$ cat config.mk
export PLATFORM = ihp-sg13g2
export DESIGN_NAME = mpi_credit_endpoint
export DESIGN_NICKNAME = d
export VERILOG_FILES = /design/src/rtl/mpi_credit_endpoint.sv
export SDC_FILE = /design/constraint.sdc
export NUM_CORES = 1
export LEC_CHECK = 0
export BUFFER_PORTS_ARGS = -buffer_cell sg13g2_buf_2
export CORE_AREA = 18 18 168 171
export CTS_CLUSTER_SIZE = 5
export DETAILED_ROUTE_END_ITERATION = 16
export DIE_AREA = 0 0 186 189
export HOLD_SLACK_MARGIN = 0.12
export PLACE_DENSITY = 0.82
export RECOVER_POWER = 25
export REMOVE_ABC_BUFFERS = 1
export SETUP_SLACK_MARGIN = 0.02
export SLEW_MARGIN = 40
export SYNTH_ARGS = -nofsm -noshare
export SYNTH_HDL_FRONTEND = slang
export SYNTH_SLANG_ARGS = --single-unit
$ cat constraint.sdc
create_clock -name clk_i -period 3.77 [get_ports clk_i]
set_input_delay 0.754 -clock clk_i [delete_from_list [all_inputs] [get_ports clk_i]]
set_output_delay 0.754 -clock clk_i [all_outputs]
set_load 0.005 [all_outputs]
$ cat src/rtl/mpi_credit_endpoint.sv
// Credit-based MPI endpoint: a sender that streams sequence-numbered words
// while it holds credits, and an independent receiver that returns credits.
module mpi_credit_endpoint #(
  parameter int unsigned CREDITS = 4
) (
  input  logic        clk_i,
  input  logic        rst_i,
  input  logic [31:0] rank_i,
  input  logic [31:0] dest_i,
  input  logic        tx_yummy_i,
  output logic        tx_valid_o,
  output logic [63:0] tx_data_o,
  output logic [7:0]  tx_credit_o,
  input  logic        rx_valid_i,
  input  logic [63:0] rx_data_i,
  output logic [63:0] rx_data_o,
  output logic        rx_yummy_o,
  output logic [31:0] rx_count_o
);

  localparam logic [7:0] CREDIT_MAX = 8'(CREDITS);

  logic [7:0]  credit;
  logic [7:0]  credit_next;
  logic [31:0] seq;
  logic        tx_valid;
  logic        rx_yummy;
  logic [63:0] rx_data;
  logic [31:0] rx_count;
  logic        unused_rank_bits;

  assign unused_rank_bits = ^{rank_i[31:16], dest_i[31:16]};

  // A send with a simultaneous return is a wash; returns beyond the cap are dropped.
  always_comb begin
    credit_next = credit;
    if (tx_valid && !tx_yummy_i) begin
      credit_next = credit - 8'd1;
    end else if (!tx_valid && tx_yummy_i && (credit != CREDIT_MAX)) begin
      credit_next = credit + 8'd1;
    end
  end

  always_ff @(posedge clk_i or posedge rst_i) begin
    if (rst_i) begin
      credit   <= CREDIT_MAX;
      tx_valid <= 1'b0;
      seq      <= 32'd0;
    end else begin
      credit   <= credit_next;
      tx_valid <= (credit_next != 8'd0);
      if (tx_valid) begin
        seq <= seq + 32'd1;
      end
    end
  end

  // The word is built from seq, so it only moves when a transfer advances seq.
  assign tx_data_o   = {rank_i[15:0], dest_i[15:0], seq};
  assign tx_valid_o  = tx_valid;
  assign tx_credit_o = credit;

  always_ff @(posedge clk_i or posedge rst_i) begin
    if (rst_i) begin
      rx_yummy <= 1'b0;
      rx_data  <= 64'd0;
      rx_count <= 32'd0;
    end else begin
      rx_yummy <= rx_valid_i;
      if (rx_valid_i) begin
        rx_data  <= rx_data_i;
        rx_count <= rx_count + 32'd1;
      end
    end
  end

  assign rx_yummy_o = rx_yummy;
  assign rx_data_o  = rx_data;
  assign rx_count_o = rx_count;

endmodule

Word-level counts from Yosys, hierarchy flattened

Cells that the tools add are included.

Bits of input ports: 132
Bits in registers: 138
Word-level logic and storage cells: 19
Output and inout bits: 170

Eq/ne operators: 1
$add $sub $neg: 4
Muxes and demuxes: 2
Reductions and logical operators: 6

Operator list:

| operator                                                            | number |
|---|---|
| 32-bit by 1-bit adder with 32-bit output (second input constant)    | 2 |
| 8-bit 2-to-1 mux                                                    | 2 |
| 8-bit by 1-bit adder with 8-bit output (second input constant)      | 1 |
| 8-bit by 3-bit != test with 1-bit output (second input constant)    | 1 |
| 8-bit nonzero test                                                  | 1 |
| 8-bit by 1-bit subtractor with 8-bit output (second input constant) | 1 |
| 1-bit logical AND                                                   | 3 |
| 1-bit logical NOT                                                   | 2 |

Longest topological paths before layout

Gate-level depths: netlist (run 1).

Depth after elaboration: 6
Gate-level depth with buffers: 8
Depth with buffers taken out: 5

Worst setup path before layout (run 1)

No wires, ideal clock.

Kind: input to register
Start: input rx_valid_i
End: register rx_count[26] (netlist: rx_count_o[26])
Required time: 3.647 ns
Arrival: 1.679 ns
Stages on the path: 8
Path slack: 1.968 ns
Setup time: 0.123 ns
Path buffers: 3
Cells stage by stage: buf_8 -> and4_1 -> buf_2 -> nand3_1 -> buf_4 -> nor3_2 -> and4_1 -> xor2_1

RTL lines:

| what                 | line | text |
|---|---|---|
| start, declared      | 14   | `input logic rx_valid_i,` |
| end signal, assigned | 72   | `rx_count <= rx_count + 32'd1;` |
| end, declared        | 29   | `logic [31:0] rx_count;` |

==> flow_summary.json, run 1 <==
{
  "outcome": "finished, violations left",
  "violations": "max-fanout violations",
  "synth.area.top_cells": "dfrbpq_1 64%, mux2_1 11%, xnor2_1 7.6%",
  "die_w_um": 186,
  "synth_comb_area_leader": "multiplexers",
  "drc_errors": 0,
  "clk_pin_slew_ps": 30,
  "placed_cells_incl_taps": 647,
  "antenna_left": 0,
  "top_layer": "Metal5",
  "cp_max_fo": 8,
  "yosys.area.top_type": "dfrbpq_1",
  "drv_cap": 0,
  "core_area_mm2": 0.0226,
  "synth_xor_area_share_pct": 9.83,
  "hold_path.class": "register to register",
  "gr-total-overflow": 0,
  "initial_utilization_pct": 46.9,
  "fin_skew_ps": 10.7,
  "cts.repair.resized": 0,
  "worstHoldEndpoint": "rx_count_o[31]",
  "tap_cells": 0,
  "wl_per_cell_um": 34.5,
  "die_h_um": 189,
  "synth_simple_gate_area_share_pct": 10.3,
  "hold_viol_final": 0,
  "cp_data_arrival_time_ps": 2070,
  "wl_metal3_um": 10500,
  "routed_via_density": 5.94,
  "setup_slack_ps": 1950,
  "dr.pass1.iters": 4,
  "switching_share_pct": 17.9,
  "fin_cells": 706,
  "seq_area_frac_synth_pct": 63.6,
  "drv_fanout": 1,
  "p_switching_uw": 807,
  "cts_tree": "built",
  "numClockSinks": 138,
  "leakage_nw": 672,
  "critPathLaunchType": "primary input",
  "drt_iter0_drc": 271,
  "timing.fmax_ghz": 0.549,
  "synth_top_area_share_pct": 63.6,
  "postCtsSetupRepairBufs": 0,
  "wl_metal4_um": 465,
  "post-route-util_pct": 61.3,
  "drive_gt1_share_pct": 36.0,
  "cts_root_buf": "buf_8",
  "p_per_area_mw_per_mm2": 324,
  "worstMarginPinSlew_ps": 295,
  "min_period_ps": 1820,
  "fillCellCount": 1059,
  "h-tree-depth": 5,
  "slew_headroom_pct": 88.2,
  "reg2reg_depth": 6,
  "min-delay-start": "rx_count_o[31]",
  "worst_setup_path_end_kind": "register",
  "drv_slew": 0,
  "gp_congestion": 0.554,
  "hold_path_depth": 1,
  "rsz0062_at_grt": "false",
  "max-vdd-ir-drop_mv": 2.93,
  "grt_pass1_wl_um": 35100,
  "cts_max_path_buffers": 3,
  "track_usage_pct": 9.18,
  "synth.avg_cell_area_um2": 23.2,
  "synth-compound-area-share_pct": 0.939,
  "pwr-share-comb_pct": 8.7,
  "setup_viol": 0,
  "dp_hpwl_um": 19100,
  "regToRegStartpoint": "tx_valid_o",
  "required_ps": 4020,
  "seqPwrFrac_pct": 51.6,
  "hold_buffers": 0,
  "diodes": 0,
  "antenna_found_initial": 0,
  "synth_cells": 458,
  "via_count": 4192,
  "synth.distinct_cells": 26,
  "power_frac_clock_pct": 39.7,
  "yosys_warnings": 1,
  "grt_pass1_vias": 4412,
  "tns_ps": 0,
  "reg2reg_to": "seq[18]",
  "area_growth_pct": 30.5,
  "r2r_setup_slack_ps": 2140,
  "final_nets": 830,
  "portBuffers": 205,
  "p_int_mw": 3.69,
  "insertion_delay_ps": 370,
  "ioPinCount": 302,
  "std_cell_rows": 40,
  "wl_metal2_um": 12000,
  "path_class": "primary input to register",
  "synth_area_mm2": 0.0106,
  "period_share_pct": 48.3,
  "cts_buffers": 49,
  "dieArea_mm2": 0.0352,
  "grt_max_degree": 17,
  "synthMuxAreaShare_pct": 11.1,
  "ys_ff_latch": 138,
  "drt_wl_total_um": 24400,
  "pre_cts_ws_ps": 1660
}
## how the worst max path moves through the flow
stage / from / endpoint / slack [ps] / depth (start not counted)
final: rx_valid_i / rx_count_o[29] / 1950 / 7
after global routing: rx_valid_i / rx_data_o[26] / 1860 / 6
after CTS: rx_valid_i / rx_data_o[26] / 2030 / 6
after detailed placement: rx_valid_i / rx_count_o[29] / 1660 / 7
after global placement: rx_valid_i / rx_count_o[26] / 1700 / 7
after floorplan: rst_i / rx_count_o[0] / 450 / 1
## synth_stat cells
master      n
nand3_1    22
nand2_1    32
and4_1      7
buf_2       3
xnor2_1    56
mux2_1     65
or3_1       1
nor2b_1     1
and3_1      7
dfrbpq_1  138
o21ai_1     5
nor2_1      6
or4_1       2
nor4_1      3
xor2_1     16
nand4_1    13
inv_1       8
a21oi_1     6
or2_1       1
nand2b_1    6
nor3_2      3
and2_1      6
nor3_1      4
buf_1      44
buf_8       2
buf_4       1
## state kept, by name (all words and copies together) (netlist names)
register	count
tx_credit_o	8
rx_count_o	32
rx_data_o	64
rx_yummy_o	1
tx_valid_o	1
seq	32
## routing by layer
metal	track usage (%)	vias up
Metal1	-	2122
Metal5	1.88	-
Metal2	21.1	1975
Metal4	0	20
Metal3	14.2	75
## cell usage in the layout (no fill, tap or decap), types with 18 or more instances in the layout
cell type and n:
mux2_1 65, nand2_1 32, inv_1 18, xnor2_1 56, buf_8 33, nand3_1 22
buf_2 203, buf_1 36, dfrbpq_1 138
## worst max-delay path: stages
cell and delay, ps:
buf_1 140, and4_1 260, nand3_1 240, nor3_2 160, buf_1 190, nand4_1 190, xnor2_1 140
## kinds of logic (layout without fill, tap and decap cells)
logic type	after synthesis	count (layout)
buffers and inverters	58	306
AO/OA/AOI/OAI	11	11
XOR/XNOR	72	72
flip-flops	138	138
multiplexers	65	65
AND/OR/NAND/NOR	114	114
## through the flow
| step | power [mW] | instance area [um2] | hold WS [ps] |
|---|---|---|---|
| 3_5_place_dp | 2.73 | 12300 | 275 |
| 5_1_grt | 4.64 | 13900 | 297 |
| 3_3_place_gp | 2.70 | 12300 | 269 |
| 2_1_floorplan | 2.50 | 10200 | 268 |
| 4_1_cts | 4.52 | 13900 | 288 |
| 6_report | 4.50 | 13900 | 289 |
## power by group through the flow
| stage | logic, mW | registers, mW | clock network, mW |
|---|---|---|---|
| 2_1_floorplan | 0.175 | 2.32 | 0 |
| 3_3_place_gp | 0.384 | 2.32 | 0 |
| 3_5_place_dp | 0.393 | 2.33 | 0 |
| 4_1_cts | 0.397 | 2.32 | 1.80 |
| 5_1_grt | 0.428 | 2.34 | 1.87 |
| 6_report | 0.391 | 2.32 | 1.78 |
## final cells by class
cell class,instances,area (um2),share of cell area (%)
clock inverters,10,54.4,0.392
inverters,8,43.5,0.314
clock buffers,49,1500,10.8
repair buffers,239,2100,15.2
flip-flops and latches,138,6760,48.7
multi-input cells,262,3410,24.6
Power figures use the tool's default switching activity.
==> inputs of run 2 (changes only) <==
clock period = 1.7 ns   (was 3.77 ns; I/O delays follow)
==> run 2 against run 1 <==
  * Core utilization rose by 0.30 points
  * The run still ends with max-fanout violations unresolved
  * Combinational power up 120%
  * Clock power is 120% higher
==> flow_summary.json, run 2 (synthesis gave the netlist of run 1 again) <==
{
  "outcome": "finished, violations left",
  "violations": "max-fanout violations",
  "ioPinCount": 302,
  "cts_root_buf": "buf_8",
  "die_h_um": 189,
  "clk_pin_slew_ps": 30,
  "grt_pass1_vias": 4587,
  "wl_per_cell_um": 34.4,
  "grt_max_degree": 17,
  "cts_max_path_buffers": 3,
  "postCtsSetupRepairBufs": 0,
  "dieArea_mm2": 0.0352,
  "path_class": "register to register",
  "cts_buffers": 49,
  "drt_iter0_drc": 185,
  "drv_slew": 0,
  "required_ps": 1930,
  "setup_viol": 0,
  "final_common_cell": "buf_2",
  "dr.pass1.iters": 4,
  "gp_congestion": 0.561,
  "numClockSinks": 138,
  "critPathLaunchType": "register",
  "h-tree-depth": 5,
  "cts_tree": "built",
  "cp_max_fo": 8,
  "pre_cts_ws_ps": 222,
  "fin_area_mm2": 0.0139,
  "insertion_delay_ps": 360,
  "fin_skew_ps": 4.42,
  "core_area_mm2": 0.0226,
  "wl_metal3_um": 10300,
  "worstMarginPinSlew_ps": 293,
  "seqPwrFrac_pct": 51.7,
  "slew_headroom_pct": 88.3,
  "hold_path.class": "primary input to register",
  "die_w_um": 186,
  "tns_ps": 0,
  "placed_cells_incl_taps": 654,
  "dp_hpwl_um": 19400,
  "power_mw": 9.96,
  "worst_setup_path_end_kind": "register",
  "hold_path_depth": 2,
  "min_period_ps": 1470,
  "period_share_pct": 86.2,
  "antenna_left": 0,
  "area_growth_pct": 31.2,
  "max-vdd-ir-drop_mv": 5.31,
  "switching_share_pct": 17.8,
  "drv_cap": 0,
  "placed_area_mm2": 0.0125,
  "wl_metal4_um": 193,
  "p_per_area_mw_per_mm2": 714,
  "cp_data_arrival_time_ps": 1700,
  "drv_fanout": 1,
  "reg2reg_depth": 6,
  "initial_utilization_pct": 46.9,
  "p_int_mw": 8.19,
  "rsz0062_at_grt": "false",
  "power_frac_clock_pct": 39.6,
  "timing.fmax_ghz": 0.683,
  "drive_gt1_share_pct": 36.5,
  "wl_metal2_um": 12500,
  "final_nets": 837,
  "hold_buffers": 0,
  "portBuffers": 205,
  "std_cell_rows": 40,
  "hold_viol_final": 0,
  "p_switching_mw": 1.77,
  "leakage_nw": 670,
  "setup_slack_ps": 235,
  "most-common-layout-cells": "208 x buf_2, 138 x dfrbpq_1, 65 x mux2_1",
  "diodes": 0,
  "largest_reg_flops": 64,
  "cts.repair.resized": 0,
  "fin_cells": 713,
  "tap_cells": 0,
  "drc_errors": 0,
  "grt_pass1_wl_um": 36000,
  "drt_wl_total_um": 24500,
  "via_count": 4200,
  "pwr-share-comb_pct": 8.7,
  "antenna_found_initial": 0,
  "gr-total-overflow": 0,
  "routed_via_density": 5.89,
  "track_usage_pct": 9.25
}
==> run 2: stage by stage <==
step                hold WS (ps)  utilization [%]
floorplan                    268                -
global placement             269             55.0
detailed placement           283             55.0
CTS                          151             61.9
global route                 142             61.6
finish                       172             61.6
==> run 2: worst max-delay path, cell delays in order (launching register included) <==
cell and delay, ps:
dfrbpq_1 260, nand4_1 190, nor3_2 190, and4_1 310, buf_1 140, nand3_1 120, xnor2_1 130
==> run 2: area by class of cell <==
| class | count | area (um2) |
|---|---|---|
| Timing Repair Buffer | 246 | 2160 |
| Inverter | 8 | 43.5 |
| Clock buffer | 49 | 1500 |
| Clock inverter | 10 | 54.4 |
| Multi-Input combinational cell | 262 | 3420 |
| Sequential cell | 138 | 6760 |
| Fill cell | 1050 | 8700 |
==> run 2: worst paths after layout <==
check | start | slack [ps] | end
worst max-delay path | tx_valid_o | 230 | seq[17]
worst min-delay path | rx_data_i[53] | 170 | rx_data_o[53]
worst max register to register | tx_valid_o | 230 | seq[17]
worst min register to register | rx_count_o[13] | 290 | rx_count_o[13]
max in group asynchronous | rst_i | 640 | rx_count_o[19]
min in group asynchronous | rst_i | 310 | rx_data_o[55]
==> run 2: power by group through the flow <==
stage	logic (mW)	registers, mW	clock network (mW)
6_report	0.866	5.15	3.94
5_1_grt	0.949	5.20	4.16
4_1_cts	0.887	5.16	3.99
3_5_place_dp	0.884	5.18	0
3_3_place_gp	0.865	5.15	0
2_1_floorplan	0.388	5.15	0
==> run 2: layer usage <==
layer	track usage, %	share of wire [%]
Metal5	2.04	6.2
Metal4	0	0.79
Metal3	14.3	42
Metal2	21.1	51
==> inputs of run 3 (changes only) <==
BUFFER_PORTS_ARGS = not set   (was -buffer_cell sg13g2_buf_2)
CORE_AREA = 18 18 152 155   (was 18 18 168 171)
DIE_AREA = 0 0 170 173   (was 0 0 186 189)
DONT_BUFFER_PORTS = 1   (was not set)
PLACE_DENSITY = 0.8   (was 0.82)
==> run 3 against run 2 <==
  * The run still ends with max-fanout violations unresolved
  * Global-route usage up 2.3 points
  * Clock power down 40%
  * Die area down 16%
  * Sequential cell count unchanged
  * Sequential power up 2%
  * Clock-buffer cell count unchanged
  * Hold slack worse by 78 ps
  * Sequential share of layout area up 2.3 points
  * Cell count down 13%
  * Wire length up 6.5%
  * Power down 16%
  * Clock skew up 6.3 ps
  * Critical endpoint is now seq[18]
  * Largest cell class unchanged
==> flow_summary.json, run 3 (synthesis gave the netlist of run 1 again) <==
{
  "min-delay-start": "rx_valid_i",
  "outcome": "finished, violations left",
  "violations": "max-fanout violations",
  "setup_viol": 0,
  "worstHoldEndpoint": "rx_data_o[2]",
  "track_usage_pct": 11.5,
  "p_per_area_mw_per_mm2": 626,
  "drt_wl_total_um": 26100,
  "portBuffers": 0,
  "die_w_um": 170,
  "h-tree-depth": 5,
  "cts.repair.resized": 0,
  "numClockSinks": 138,
  "tap_cells": 0,
  "drv_slew": 0,
  "cp_data_arrival_time_ps": 1770,
  "most-common-layout-cells": "138 x dfrbpq_1, 120 x dlygate4sd3_1, 65 x mux2_1",
  "dp_hpwl_um": 16800,
  "cp_max_fo": 7,
  "drive_gt1_share_pct": 8.40,
  "critPathLaunchType": "register",
  "rsz0062_at_grt": "false",
  "insertion_delay_ps": 430,
  "worstMarginPinSlew_ps": 320,
  "worst_setup_path_end_kind": "register",
  "routed_via_density": 6.72,
  "min_period_ps": 1460,
  "largest_reg_flops": 64,
  "cts_max_path_buffers": 3,
  "gp_congestion": 0.544,
  "hold_viol_final": 0,
  "drv_cap": 0,
  "regToRegStartpoint": "seq[3]",
  "fillCellCount": 631,
  "reg2reg_to": "seq[18]",
  "fin_skew_ps": 10.7,
  "final_common_cell": "dfrbpq_1",
  "reg2reg_depth": 6,
  "dieArea_mm2": 0.0294,
  "path_class": "register to register",
  "ioPinCount": 302,
  "hold_path.class": "primary input to register",
  "grt_max_degree": 70,
  "cts_buffers": 49,
  "diodes": 0,
  "drc_errors": 0,
  "drt_iter0_drc": 319,
  "via_count": 4162,
  "grt_pass1_vias": 4169,
  "wl_per_cell_um": 42.2,
  "die_h_um": 173,
  "antenna_found_initial": 0,
  "std_cell_rows": 36,
  "cts_tree": "built",
  "core_area_mm2": 0.0182,
  "slew_headroom_pct": 87.2,
  "clk_pin_slew_ps": 40,
  "wl_metal4_um": 1110,
  "setup_slack_ps": 239,
  "dr.pass1.iters": 4,
  "wl_metal2_um": 14500,
  "leakage_nw": 438,
  "r2r_setup_slack_ps": 240,
  "tns_ps": 0,
  "drv_fanout": 2,
  "pre_cts_ws_ps": 239,
  "max-vdd-ir-drop_mv": 9.01,
  "required_ps": 2010,
  "final_nets": 743,
  "cts_root_buf": "buf_4",
  "period_share_pct": 85.9,
  "area_growth_pct": 25.3,
  "gr-total-overflow": 0,
  "grt_pass1_wl_um": 36400,
  "hold_path_depth": 1,
  "wl_metal3_um": 10400,
  "timing.fmax_ghz": 0.685,
  "antenna_left": 0,
  "initial_utilization_pct": 58.5
}
==> run 3: changes by cell type in the layout (fill, tap and decap cells not counted), sizes merged <==
cell	change
buf	-214
dlygate4sd3	+120
==> run 3: per-stage QoR <==
step                      util (%)  cell area, um2  hold WS, ps  instances  total power, mW
final                         73.4           13300         94.2        619             8.34
after floorplan                  -           10200          268        408             5.54
after CTS                     71.8           13000        -17.9        601             8.25
after global routing          73.4           13300          129        619             8.62
after detailed placement      57.6           10500          302        440             5.74
after global placement        57.6           10500          292        439             5.69
==> run 3: area by class of cell <==
class,instances,area [um2],area share (%)
Clock buffer,49,856,6.43
Multi-Input combinational cell,262,3420,25.7
Sequential cell,138,6760,50.7
Inverter,8,43.5,0.327
Timing Repair Buffer,152,2190,16.4
Clock inverter,10,54.4,0.408
==> run 3: timing repair <==
item                                    4_1_cts  5_1_grt
setup buffers                                 0        0
hold buffers                                102       18
endpoints found under the setup margin        0        0
hold endpoints to repair                     70       18
==> run 3: worst max path at each step <==
| stage | slack [ps] | cells past startpoint | end | startpoint |
|---|---|---|---|---|
| 3_5_place_dp | 240 | 6 | rx_count_o[17] | rx_valid_i |
| 4_1_cts | 230 | 6 | seq[18] | seq[3] |
| 5_1_grt | 120 | 6 | seq[18] | seq[3] |
| 3_3_place_gp | 280 | 6 | rx_count_o[19] | rx_valid_i |
| 6_report | 240 | 6 | seq[18] | seq[3] |
| 2_1_floorplan | -1200 | 1 | rx_count_o[0] | rst_i |
==> run 3: power by group <==
group | total (mW) | internal [mW] | switching [mW]
Clock | 2.35 | 1.41 | 0.938
Combinational | 0.745 | 0.484 | 0.261
Sequential | 5.24 | 4.87 | 0.368
==> run 3: metal layers <==
metal,part of all wire [%],up-vias,track usage [%]
Metal3,40,151,16.2
Metal2,56,2056,30.6
Metal4,4.3,2,0.818
Metal5,0.0038,-,0
Metal1,-,1953,-
==> run 3: worst max-delay path, stage by stage, from the launching register on <==
cell      delay [ps]
dfrbpq_1         260
nand4_1          200
nor3_2           190
and4_1           280
buf_1            150
nand4_1          140
xnor2_1          120
